$ cat src/rtl/btb_update_scheduler.sv
// Queues resolved-branch BTB updates from dual retire and drains one BTB write per cycle;
// also walks every BTB index to invalidate it on request. Optional macro: BTB_UPD_COALESCE_EN.
module btb_update_scheduler #(
    parameter int unsigned ADDR_WIDTH  = 32,
    parameter int unsigned BTB_ENTRIES = 16,
    parameter int unsigned IDX_W       = $clog2(BTB_ENTRIES),
    parameter int unsigned Q_DEPTH     = 8
) (
    input  logic                          clk,
    input  logic                          rst,
    input  logic                          upd0_valid,
    input  logic [ADDR_WIDTH-1:0]         upd0_pc,
    input  logic [ADDR_WIDTH-1:0]         upd0_target,
    input  logic                          upd0_taken,
    input  logic                          upd1_valid,
    input  logic [ADDR_WIDTH-1:0]         upd1_pc,
    input  logic [ADDR_WIDTH-1:0]         upd1_target,
    input  logic                          upd1_taken,
    output logic                          upd_ready,
    input  logic                          flush_req,
    output logic                          flush_busy,
    output logic                          flush_done,
    output logic                          btb_wr_en,
    output logic [IDX_W-1:0]              btb_wr_index,
    output logic [ADDR_WIDTH-IDX_W-3:0]   btb_wr_tag,
    output logic                          btb_wr_valid,
    output logic                          btb_wr_taken,
    output logic [ADDR_WIDTH-1:0]         btb_wr_target
);

    localparam int unsigned PTR_W = $clog2(Q_DEPTH);
    localparam int unsigned CNT_W = PTR_W + 1;

    // pc_word holds pc[ADDR_WIDTH-1:2]; its low IDX_W bits are the index, the rest the tag.
    typedef struct packed {
        logic [ADDR_WIDTH-3:0] pc_word;
        logic [ADDR_WIDTH-1:0] target;
        logic                  taken;
    } entry_t;

    typedef enum logic [0:0] {
        StRun,
        StFlush
    } state_e;

    state_e           state_q, state_d;
    entry_t           mem [Q_DEPTH];
    logic [PTR_W-1:0] rd_ptr_q, rd_ptr_d;
    logic [PTR_W-1:0] wr_ptr_q, wr_ptr_d;
    logic [CNT_W-1:0] count_q, count_d;
    logic [IDX_W-1:0] flush_cnt_q, flush_cnt_d;
    logic             ready_q, ready_d;
    logic             done_q, done_d;
    logic             wr_en_q, wr_en_d;
    entry_t           wr_q, wr_d;

    entry_t           in0, in1, first, head;
    logic             accept, push0, push1, push_a, push_b, pop;
    logic [1:0]       n_push;
    logic             unused_pc_lsbs;

    assign in0 = {upd0_pc[ADDR_WIDTH-1:2], upd0_target, upd0_taken};
    assign in1 = {upd1_pc[ADDR_WIDTH-1:2], upd1_target, upd1_taken};
    assign unused_pc_lsbs = ^{upd0_pc[1:0], upd1_pc[1:0]};

    assign accept = (state_q == StRun) && ready_q && !flush_req;

`ifdef BTB_UPD_COALESCE_EN
    logic same_idx;
    assign same_idx = (upd0_pc[IDX_W+1:2] == upd1_pc[IDX_W+1:2]);
    assign push0    = accept && upd0_valid && !(upd1_valid && same_idx);
`else
    assign push0    = accept && upd0_valid;
`endif
    assign push1  = accept && upd1_valid;
    assign push_a = push0 || push1;
    assign push_b = push0 && push1;
    assign n_push = {1'b0, push0} + {1'b0, push1};
    assign first  = push0 ? in0 : in1;

    // An empty queue forwards the oldest incoming update straight to the write register;
    // it is still stored, but the read pointer skips over it.
    assign head = (count_q != '0) ? mem[rd_ptr_q] : first;
    assign pop  = (state_q == StRun) && !flush_req && ((count_q != '0) || push_a);

    always_ff @(posedge clk) begin
        if (push_a) begin
            mem[wr_ptr_q] <= first;
        end
        if (push_b) begin
            mem[wr_ptr_q + PTR_W'(1)] <= in1;
        end
    end

    always_comb begin
        state_d     = state_q;
        rd_ptr_d    = rd_ptr_q;
        wr_ptr_d    = wr_ptr_q;
        count_d     = count_q;
        flush_cnt_d = flush_cnt_q;
        done_d      = 1'b0;
        wr_en_d     = 1'b0;
        wr_d        = '0;
        unique case (state_q)
            StRun: begin
                if (flush_req) begin
                    state_d     = StFlush;
                    rd_ptr_d    = '0;
                    wr_ptr_d    = '0;
                    count_d     = '0;
                    flush_cnt_d = '0;
                end else begin
                    wr_ptr_d = wr_ptr_q + PTR_W'(n_push);
                    count_d  = count_q + CNT_W'(n_push);
                    if (pop) begin
                        rd_ptr_d = rd_ptr_q + PTR_W'(1);
                        count_d  = count_d - CNT_W'(1);
                        wr_en_d  = 1'b1;
                        wr_d     = head;
                    end
                end
            end
            StFlush: begin
                flush_cnt_d = flush_cnt_q + IDX_W'(1);
                if (flush_cnt_q == IDX_W'(BTB_ENTRIES - 1)) begin
                    state_d     = StRun;
                    flush_cnt_d = '0;
                    done_d      = 1'b1;
                end
            end
            default: state_d = StRun;
        endcase
        // Two free slots are needed because both retire ports may push next cycle.
        ready_d = (state_d == StRun) && (count_d <= CNT_W'(Q_DEPTH - 2));
    end

    always_ff @(posedge clk or posedge rst) begin
        if (rst) begin
            state_q     <= StRun;
            rd_ptr_q    <= '0;
            wr_ptr_q    <= '0;
            count_q     <= '0;
            flush_cnt_q <= '0;
            ready_q     <= 1'b0;
            done_q      <= 1'b0;
            wr_en_q     <= 1'b0;
            wr_q        <= '0;
        end else begin
            state_q     <= state_d;
            rd_ptr_q    <= rd_ptr_d;
            wr_ptr_q    <= wr_ptr_d;
            count_q     <= count_d;
            flush_cnt_q <= flush_cnt_d;
            ready_q     <= ready_d;
            done_q      <= done_d;
            wr_en_q     <= wr_en_d;
            wr_q        <= wr_d;
        end
    end

    // The drain register is zero throughout a flush, so only the index needs a mux.
    assign flush_busy    = (state_q == StFlush);
    assign flush_done    = done_q;
    assign upd_ready     = ready_q;
    assign btb_wr_en     = wr_en_q || flush_busy;
    assign btb_wr_index  = flush_busy ? flush_cnt_q : wr_q.pc_word[IDX_W-1:0];
    assign btb_wr_tag    = wr_q.pc_word[ADDR_WIDTH-3:IDX_W];
    assign btb_wr_valid  = wr_en_q;
    assign btb_wr_taken  = wr_q.taken;
    assign btb_wr_target = wr_q.target;

endmodule

$ cat config.mk
export PLATFORM = asap7
export DESIGN_NAME = btb_update_scheduler
export DESIGN_NICKNAME = d
export VERILOG_FILES = /design/src/rtl/btb_update_scheduler.sv
export SDC_FILE = /design/constraint.sdc
export NUM_CORES = 1
export LEC_CHECK = 0
export BUFFER_PORTS_ARGS = -buffer_cell BUFx3_ASAP7_75t_R
export CORE_ASPECT_RATIO = 1.2
export CORE_UTILIZATION = 49
export CORNER = TC
export DETAILED_ROUTE_END_ITERATION = 7
export GPL_TIMING_DRIVEN = 0
export PLACE_DENSITY = 0.68
export REMOVE_ABC_BUFFERS = 1
export SYNTH_ARGS = -nofsm -noshare
export SYNTH_HDL_FRONTEND = slang
export SYNTH_SLANG_ARGS = --single-unit
$ cat constraint.sdc
# times in ps, capacitances in fF
create_clock -name clk -period 1010 [get_ports clk]
set_input_delay 202 -clock clk [delete_from_list [all_inputs] [get_ports clk]]
set_output_delay 202 -clock clk [all_outputs]
set_load 2 [all_outputs]
==> impl_metrics.csv, run 1 <==
group,metric,value,unit
status,status,"finished with violations",
status,violations,"max-slew violations",
global_route,grt_max_degree,67,
clock_tree,cts_sinks,585,
floorplanning,io_pins,203,
sta,finalCritPeriodShare,60.6,%
route,wl,13300,um
placement,place_hpwl,8340,um
sta,fin_skew,13.9,ps
route,first_pass_iters,5,
global_route,busiest_layer,"M2",
global_route,grt_pass1_vias,30600,
synthesis,synthFlopType,"DFFHQNx1",
placement,place_congestion,0.562,
clock_tree,cts_resized,0,
clock_tree,cts-hold-fix-buffers,0,
worst_setup_path,critical_path_buf_inv_count,2,
worst_setup_path,rrSetupSlack,448,ps
route,ant_nets,0,
placement,numPortBuffers,198,
route,via_count,34700,
global_route,grt-ovfl-total,0,
clock_tree,insertion_delay,109,ps
floorplanning,num_rows,123,
worst_setup_path,r2r_cells,10,
worst_setup_path,crit_type,"reg2out",
min_path,whs_path_depth,1,
worst_setup_path,r2r_start,"flush_busy",
route,route.detailed.drc,0,
worst_setup_path,crit_path_max_incr_delay,136,ps
global_route,grtUsagem3,28.3,%
synthesis,avgSynthCellArea,0.139,um^2
sta,finalHoldViolCount,0,
sta,tightest_slew,366,ps
sta,setup_violations,0,
pwr,ir_drop,2180,uV
sta,fmax,1.63,GHz
sta,slew_violations,63,
synthesis,ys_seq_elements,585,
worst_setup_path,critPathCaptureType,"output port",
cells_and_area,nNetsFinal,3451,
route,wl_m2,4260,um
worst_setup_path,crit_cells,3,
route,viasPerCell,9.50,
route,avgRoutedWirePerCell,3.64,um
worst_setup_path,r2r_end,"mem[2][8]",
global_route,grt_pass1_wl,19000,um
worst_setup_path,critical_path_required,808,ps
pwr,power_density,4460,nW/um^2
clock_tree,root_buffer,"BUFx8",
worst_setup_path,critical_path.startpoint_type,"flip-flop",
synthesis,synthCells,3300,
global_route,m4_usage,4.67,%
route,wl_m3,6240,um
synthesis,yosysSeqAreaShare,38.6,%
min_path,worstHoldEndpoint,"mem[3][29]",
worst_setup_path,path_cells,"INVx1 > AOI21x1 > BUFx3",
pwr,p_leak,502,nW
worst_setup_path,worst-path-max-fanout,23,
global_route,grt.total_usage,14.4,%
min_path,hold_class,"reg2reg",
floorplanning,coreArea,927,um^2
clock_tree,path_clk_slew,20,ps
route,m4_length,2310,um
cells_and_area,syn2layout_area_growth,7.96,%
route,first_iter_violations,1368,
cells_and_area,final_core_util,53.5,%
floorplanning,start_util,49.6,%
floorplanning,chipWidth,30.0,um
clock_tree,htree_levels,1,
sta,rsz0062_at_grt,"false",
worst_setup_path,slowest_stage,"DFFASRHQNx1",
clock_tree,cts_buffers,31,
clock_tree,cts_buffer_depth,3,
sta,setup_ws,398,ps
sta,slew_headroom,-14.4,%
worst_setup_path,path_delay_family,"flip-flops",
min_path,worstHoldStart,"mem[3][29]",
synthesis,yosys_warnings,1,
synthesis,syn_area,460,um^2
run,drv_cap,0,
synthesis,async_flop_share,13.8,%
sta,period_minus_slack,612,ps
cells_and_area,antenna_cells,0,
worst_setup_path,startpoint,"flush_busy",
synthesis,yosysUniqueCellTypes,42,
placement,place_ws,386,ps
sta,worst_hold_slack,51.6,ps
worst_setup_path,arrival,410,ps
clock_tree,cts_tree,"built",
global_route,m2_usage,34.1,%
floorplanning,dieArea,1070,um^2
floorplanning,die_y,35.6,um
cells_and_area,drive_gt1_share,32.6,%
clock_tree,cts_setup_buffers,0,
cells_and_area,nFillCells,4368,
-- placed cells by master (no fill, tap or decap), drive strengths merged, types with 69 or more instances in the layout --
| cell type | instances |
|---|---|
| DFFASRHQN | 81 |
| AO221 | 378 |
| OR2 | 134 |
| AOI21 | 132 |
| BUF | 382 |
| OA211 | 315 |
| TIEHI | 81 |
| AO21 | 206 |
| OR3 | 69 |
| DFFHQN | 504 |
| NOR2 | 384 |
| NAND2 | 134 |
| AND2 | 213 |
| INV | 154 |
| AOI211 | 128 |
-- power breakdown --
part           switching, W  internal (W)  leakage, nW
Sequential        0.0000674      0.000807          119
Combinational      0.000371      0.000447          362
Clock              0.000254      0.000268         20.9
Total              0.000692       0.00152          502
-- cell usage after synthesis (17+ instances only) --
cell type / instances / share of area [%]
AOI211x1: 128 / 4.9
INVx1: 141 / 1.3
OA211x2: 315 / 8.0
AOI21x1: 132 / 3.3
DFFHQNx1: 504 / 32
BUFx12f: 39 / 2.2
BUFx3: 17 / 0.32
BUFx2: 360 / 5.7
OR2x2: 133 / 2.5
AND2x2: 212 / 4.0
OR3x1: 69 / 1.3
NAND2x1: 134 / 2.5
AO221x1: 378 / 12
NOR2x1: 384 / 7.3
DFFASRHQNx1: 81 / 6.7
AO21x1: 206 / 3.9
-- worst reg2reg max path, stage delays in order (launching register included) --
cell         delay (ps)
DFFASRHQNx1         143
AND4x1               96
BUFx6f               41
AND3x4               36
AND2x2               23
OR2x2                62
BUFx16f              47
BUFx12f              23
BUFx12f              29
NOR2x1               23
AO221x1              32
-- final cells by class --
type	count	area, um^2	area share [%]
tap	308	8.98	1.81
timing repair buffer	336	50.4	10.2
sequential	585	178	35.8
tie	81	3.54	0.714
clock buffer	46	12.6	2.53
multi-input combinational	2138	235	47.4
inverter	143	6.52	1.31
clock inverter	12	1.34	0.270
-- state kept, by name, indices dropped and copies added (netlist names) --
signal and cells:
btb_wr_valid 1, mem 504, count_q 4, upd_ready 1, flush_busy 1, btb_wr_taken 1, wr_q 4, rd_ptr_q 3
wr_ptr_q 3, btb_wr_tag 26, flush_done 1, btb_wr_target 32, flush_cnt_q 4
-- how the worst max path moves through the flow --
stage	endpoint	slack, ps
2_1_floorplan	btb_wr_tag[25]	-865
3_3_place_gp	btb_wr_target[20]	-2130
3_5_place_dp	mem[2][8]	386
4_1_cts	btb_wr_index[0]	395
5_1_grt	btb_wr_index[0]	380
6_report	btb_wr_index[0]	398
-- layer usage --
metal  vias up  part of all wire, %
M7           -                0.068
M6           6                    0
M5           7                  3.5
M4         349                   17
M3        3686                   47
M2       18800                   32
M1       11800                    -
-- per-stage QoR --
| stage | setup TNS [ps] | instances | total power, W | cell area (um^2) |
|---|---|---|---|---|
| after floorplan | -54860 | 2947 | 0.00155 | 423 |
| after global placement | -209898 | 3453 | 0.00183 | 449 |
| after detailed placement | 0 | 3579 | 0.00171 | 479 |
| after CTS | 0 | 3637 | 0.00221 | 493 |
| after global routing | 0 | 3649 | 0.00227 | 496 |
| final | 0 | 3649 | 0.00222 | 496 |
-- cells by family (layout without fill, tap and decap cells) --
family | after synthesis | in the layout | share of synthesized area, %
AOI/OAI and AO/OA | 1176 | 1176 | 32.6
adders and majority gates | 2 | 2 | 0.0571
other | 1 | 81 | 0.00951
xor gates and xnor gates | 6 | 6 | 0.216
buffers and inverters | 576 | 537 | 10.2
and+or+nand+nor | 954 | 954 | 18.3
DFF | 585 | 585 | 38.6
(Power assumes the default switching activity.)
==> run 2: changes to the inputs <==
--- a/config.mk
+++ b/config.mk
@@ -11,7 +11,7 @@
 export CORNER = TC
 export DETAILED_ROUTE_END_ITERATION = 7
 export GPL_TIMING_DRIVEN = 0
-export PLACE_DENSITY = 0.68
+export PLACE_DENSITY = 0.71
 export REMOVE_ABC_BUFFERS = 1
 export SYNTH_ARGS = -nofsm -noshare
 export SYNTH_HDL_FRONTEND = slang
==> constraint.sdc (replaced) <==
# times in ps, capacitances in fF
create_clock -name clk -period 560 [get_ports clk]
set_input_delay 112 -clock clk [delete_from_list [all_inputs] [get_ports clk]]
set_output_delay 112 -clock clk [all_outputs]
set_load 2 [all_outputs]
==> impl_metrics.csv, run 2 (same netlist as run 1, synthesis figures left out) <==
group,metric,value,unit
global_route,grt_pass1_vias,28600,
worst_setup_path,critical_path.startpoint_type,"flip-flop",
cells_and_area,multi_input_area,235,um^2
sta,setup_violations,0,
route,avgRoutedWirePerCell,3.50,um
pwr,power_frac_clock,22.9,%
global_route,grt-ovfl-total,0,
sta,slew_headroom,-0.574,%
floorplanning,io_pins,203,
cells_and_area,largest_register,"mem",
clock_tree,cts_tree,"built",
placement,numPortBuffers,198,
cells_and_area,nNetsFinal,3445,
pwr,power_density,7990,nW/um^2
route,via_count,34100,
clock_tree,insertion_delay,108,ps
global_route,m4_usage,2.95,%
clock_tree,cts-hold-fix-buffers,0,
worst_setup_path,critPathCaptureType,"flip-flop",
global_route,grt_max_degree,65,
status,status,"finished with violations",
worst_setup_path,slowest_stage,"DFFASRHQNx1",
worst_setup_path,path_cells,"AND4x1 > AND3x2 > AO21x2 > BUFx16f > BUFx16f > BUFx16f > NAND2x1 > OA211x2 > AOI21x1",
cells_and_area,drive_gt1_share,32.5,%
floorplanning,die_y,35.6,um
placement,place_congestion,0.544,
route,first_iter_violations,1448,
route,first_pass_iters,6,
global_route,grt_pass1_wl,17900,um
min_path,hold_class,"in2async",
placement,dp_cells,3572,
global_route,grt.total_usage,13.7,%
run,drv_cap,0,
cells_and_area,mostFrequentLayoutCells,"504 x DFFHQNx1, 384 x NOR2x1, 378 x AO221x1, 315 x OA211x2, 212 x AND2x2",
sta,period_minus_slack,547,ps
cells_and_area,nFillCells,4601,
sta,fmax,1.83,GHz
clock_tree,cts_sinks,585,
pwr,combPwrFrac,37.3,%
pwr,ir_drop,3860,uV
global_route,grtUsagem3,27.1,%
pwr,sw_frac_of_total,31.3,%
worst_setup_path,r2r_start,"flush_busy",
route,ant_nets,0,
floorplanning,coreArea,927,um^2
sta,rsz0062_at_grt,"false",
cells_and_area,antenna_cells,0,
sta,fin_skew,12.5,ps
clock_tree,path_clk_slew,19,ps
clock_tree,htree_levels,1,
worst_setup_path,rrSetupSlack,13,ps
clock_tree,root_buffer,"BUFx8",
sta,tightest_slew,322,ps
floorplanning,num_rows,123,
cells_and_area,syn2layout_area_growth,7.47,%
placement,place_hpwl,7760,um
sta,slew_violations,25,
worst_setup_path,crit_path_max_incr_delay,107,ps
pwr,finalPower,0.00395,W
sta,fin_tns_setup,0,ps
sta,finalCritPeriodShare,97.7,%
cells_and_area,final_cells,3643,
worst_setup_path,critical_path_required,649,ps
floorplanning,chipWidth,30.0,um
global_route,m2_usage,33.8,%
pwr,switchingPower,0.00123,W
route,wl,12800,um
worst_setup_path,cpMostUsedCell,"BUFx16f",
cells_and_area,regArea,178,um^2
cells_and_area,final_common_cell,"DFFHQNx1",
floorplanning,dieArea,1070,um^2
pwr,p_int,0.00271,W
status,violations,"max-slew violations",
route,viasPerCell,9.36,
pwr,p_leak,497,nW
route,route.detailed.drc,0,
worst_setup_path,r2r_end,"mem[3][41]",
pwr,seqPwrFrac,39.8,%
sta,finalHoldViolCount,0,
worst_setup_path,worst-path-max-fanout,29,
cells_and_area,final_core_util,53.3,%
clock_tree,cts_buffers,31,
clock_tree,cts_setup_buffers,1,
worst_setup_path,crit_type,"reg2reg",
sta,worst_hold_slack,24.3,ps
floorplanning,start_util,49.6,%
cells_and_area,largest_register_ffs,504,
worst_setup_path,r2r_cells,9,
clock_tree,cts_resized,0,
clock_tree,cts_buffer_depth,3,
global_route,busiest_layer,"M2",
worst_setup_path,arrival,636,ps
## run 2: final cells by class
type	count	share of cell area [%]
clock inverters	9	0.162
repair buffers	330	9.95
inverters	143	1.32
multi-input cells	2138	47.6
well taps	308	1.82
clock buffers	49	2.45
tie cells	81	0.717
flip-flops and latches	585	36.0
## run 2: worst max path at each step
stage | slack (ps) | startpoint | depth (start not counted) | end
6_report | 13 | flush_busy | 9 | mem[3][41]
5_1_grt | 2 | flush_busy | 9 | mem[3][41]
3_5_place_dp | -17 | flush_busy | 9 | mem[3][49]
2_1_floorplan | -1315 | rd_ptr_q[1] | 5 | btb_wr_tag[25]
3_3_place_gp | -2558 | rd_ptr_q[1] | 5 | btb_wr_target[18]
4_1_cts | 24 | flush_busy | 9 | mem[3][41]
## run 2: power by group through the flow
| stage | clock (W) | combinational (W) | sequential, W |
|---|---|---|---|
| after floorplan | 0 | 0.00119 | 0.00169 |
| after global placement | 0 | 0.00126 | 0.00171 |
| after detailed placement | 0 | 0.00146 | 0.00162 |
| after CTS | 0.000902 | 0.00147 | 0.00157 |
| after global routing | 0.000937 | 0.00153 | 0.00158 |
| final | 0.000905 | 0.00147 | 0.00157 |
## run 2: stage by stage
| stage | setup slack, ps | cell area (um^2) |
|---|---|---|
| 2_1_floorplan | -1315 | 423 |
| 3_3_place_gp | -2558 | 449 |
| 3_5_place_dp | -16.5 | 478 |
| 4_1_cts | 24.5 | 491 |
| 5_1_grt | 1.59 | 494 |
| 6_report | 13.0 | 494 |
## run 2: worst max-delay path, delay by kind of cell (launching register included)
family,cells,cell delay (ps)
simple gates,3,167
compound gates,3,126
flops,1,107
buf+inv,3,106
## run 2: routing by layer
metal,part of all wire [%],routed length [um],up-vias
M7,0,0,-
M6,0.016,2,0
M5,3.3,425,6
M4,16,2090,282
M3,47,5990,3309
M2,33,4250,18700
M1,-,-,11800
==> run 3: changes to the inputs <==
--- a/config.mk
+++ b/config.mk
@@ -12,7 +12,9 @@
 export DETAILED_ROUTE_END_ITERATION = 7
 export GPL_TIMING_DRIVEN = 0
 export PLACE_DENSITY = 0.71
+export RECOVER_POWER = 25
 export REMOVE_ABC_BUFFERS = 1
+export SETUP_SLACK_MARGIN = 50.0
 export SYNTH_ARGS = -nofsm -noshare
 export SYNTH_HDL_FRONTEND = slang
 export SYNTH_SLANG_ARGS = --single-unit
==> impl_metrics.csv, run 3 (same netlist as run 1, synthesis figures left out) <==
group,metric,value,unit
status,violations,"max-slew violations",
cells_and_area,largest_register_ffs,504,
route,viasPerCell,9.37,
floorplanning,chipWidth,30.0,um
floorplanning,coreArea,927,um^2
global_route,grt_pass1_wl,17900,um
pwr,ir_drop,3870,uV
clock_tree,insertion_delay,108,ps
floorplanning,io_pins,203,
sta,fin_skew,12.2,ps
clock_tree,cts_buffers,31,
floorplanning,dieArea,1070,um^2
cells_and_area,nNetsFinal,3448,
clock_tree,cts_tree,"built",
placement,dp_cells,3572,
clock_tree,cts_buffer_depth,3,
worst_setup_path,critPathCaptureType,"flip-flop",
sta,rsz0062_at_grt,"false",
floorplanning,die_y,35.6,um
cells_and_area,syn2layout_area_growth,7.07,%
route,ant_nets,0,
global_route,grt.total_usage,13.7,%
worst_setup_path,crit_type,"reg2reg",
placement,numPortBuffers,198,
global_route,grt_max_degree,65,
sta,fmax,1.91,GHz
route,wl_m2,4280,um
route,route.detailed.drc,0,
global_route,grt_pass1_vias,28700,
sta,setup_violations,0,
clock_tree,htree_levels,1,
placement,place_hpwl,7760,um
sta,slew_headroom,-0.160,%
sta,worst_hold_slack,31.2,ps
cells_and_area,mostFrequentLayoutCells,"504 x DFFHQNx1, 384 x NOR2x1, 378 x AO221x1, 315 x OA211x2, 213 x AND2x2",
cells_and_area,largest_register,"mem",
worst_setup_path,worst-path-max-fanout,17,
placement,place_ws,-16.5,ps
pwr,power_density,8000,nW/um^2
route,via_count,34200,
cells_and_area,final_cells,3646,
sta,slew_violations,8,
route,wl,12800,um
clock_tree,cts-hold-fix-buffers,0,
pwr,finalPower,0.00394,W
sta,finalCritPeriodShare,93.7,%
cells_and_area,final_core_util,53.1,%
status,status,"finished with violations",
pwr,p_leak,491,nW
cells_and_area,final_common_cell,"DFFHQNx1",
run,drv_cap,0,
floorplanning,num_rows,123,
worst_setup_path,arrival,620,ps
route,wl_m3,5960,um
clock_tree,cts_sinks,585,
placement,place_congestion,0.544,
route,first_iter_violations,1548,
cells_and_area,drive_gt1_share,32.4,%
sta,setup_ws,35.2,ps
clock_tree,path_clk_slew,19,ps
route,avgRoutedWirePerCell,3.50,um
clock_tree,root_buffer,"BUFx8",
sta,finalHoldViolCount,0,
sta,period_minus_slack,525,ps
route,m4_length,2090,um
worst_setup_path,critical_path.startpoint_type,"flip-flop",
min_path,hold_class,"in2reg",
global_route,grt-ovfl-total,0,
route,first_pass_iters,5,
worst_setup_path,critical_path_required,655,ps
floorplanning,start_util,49.6,%
sta,tightest_slew,321,ps
cells_and_area,antenna_cells,0,
run 3: stage by stage:
stage          area, um^2  TNS, ps
2_1_floorplan         423  -176817
3_3_place_gp          449  -420627
3_5_place_dp          478     -207
4_1_cts               491        0
5_1_grt               492        0
6_report              492        0
run 3: report_power, final:
| group | internal [W] | leakage (nW) | switching, W | total (W) |
|---|---|---|---|---|
| logic | 0.000792 | 352 | 0.000671 | 0.00146 |
| clock network | 0.000455 | 19.5 | 0.000450 | 0.000906 |
| registers | 0.00146 | 119 | 0.000111 | 0.00157 |
| total | 0.00270 | 491 | 0.00123 | 0.00394 |
run 3: routing by layer:
metal	up-vias	GRT usage (%)	share of wire, %
M6	0	0	0.016
M5	6	2.98	3.4
M7	-	0	0
M1	11800	-	-
M3	3355	27.2	47
M4	310	2.95	16
M2	18700	33.8	33
run 3: path summary, 6_finish.rpt:
kind / startpoint / to / slack, ps / cells past startpoint
worst max-delay path: upd_ready / mem[4][7] / 35 / 8
worst min-delay path: upd0_target[6] / mem[1][7] / 31 / 2
worst max register to register: upd_ready / mem[4][7] / 35 / 8
worst min register to register: mem[7][50] / mem[7][50] / 51 / 1
max in group asynchronous: rst / btb_wr_target[27] / 301 / 3
min in group asynchronous: rst / btb_wr_target[3] / 80 / 2
run 3: cell type report:
class / instances / area, um^2
clock buffer: 49 / 12.1
sequential: 585 / 178
multi-input combinational: 2138 / 235
timing repair buffer: 333 / 47.5
tap: 308 / 8.98
inverter: 143 / 6.46
tie: 81 / 3.54
fill: 4633 / 435
clock inverter: 9 / 0.802
run 3: repair_timing:
| action | in CTS | in global routing |
|---|---|---|
| endpoints found under the setup margin | 437 | 0 |
| resized for setup | 1 | 0 |
| setup buffers | 4 | 0 |
run 3: critical path, stage by stage (launching register included):
cell and delay (ps):
DFFASRHQNx1 76, INVx1 32, AND4x2 71, AND3x1 48
AO21x1 126, BUFx16f 58, BUFx16f 28, NOR2x1 16
AO221x1 31
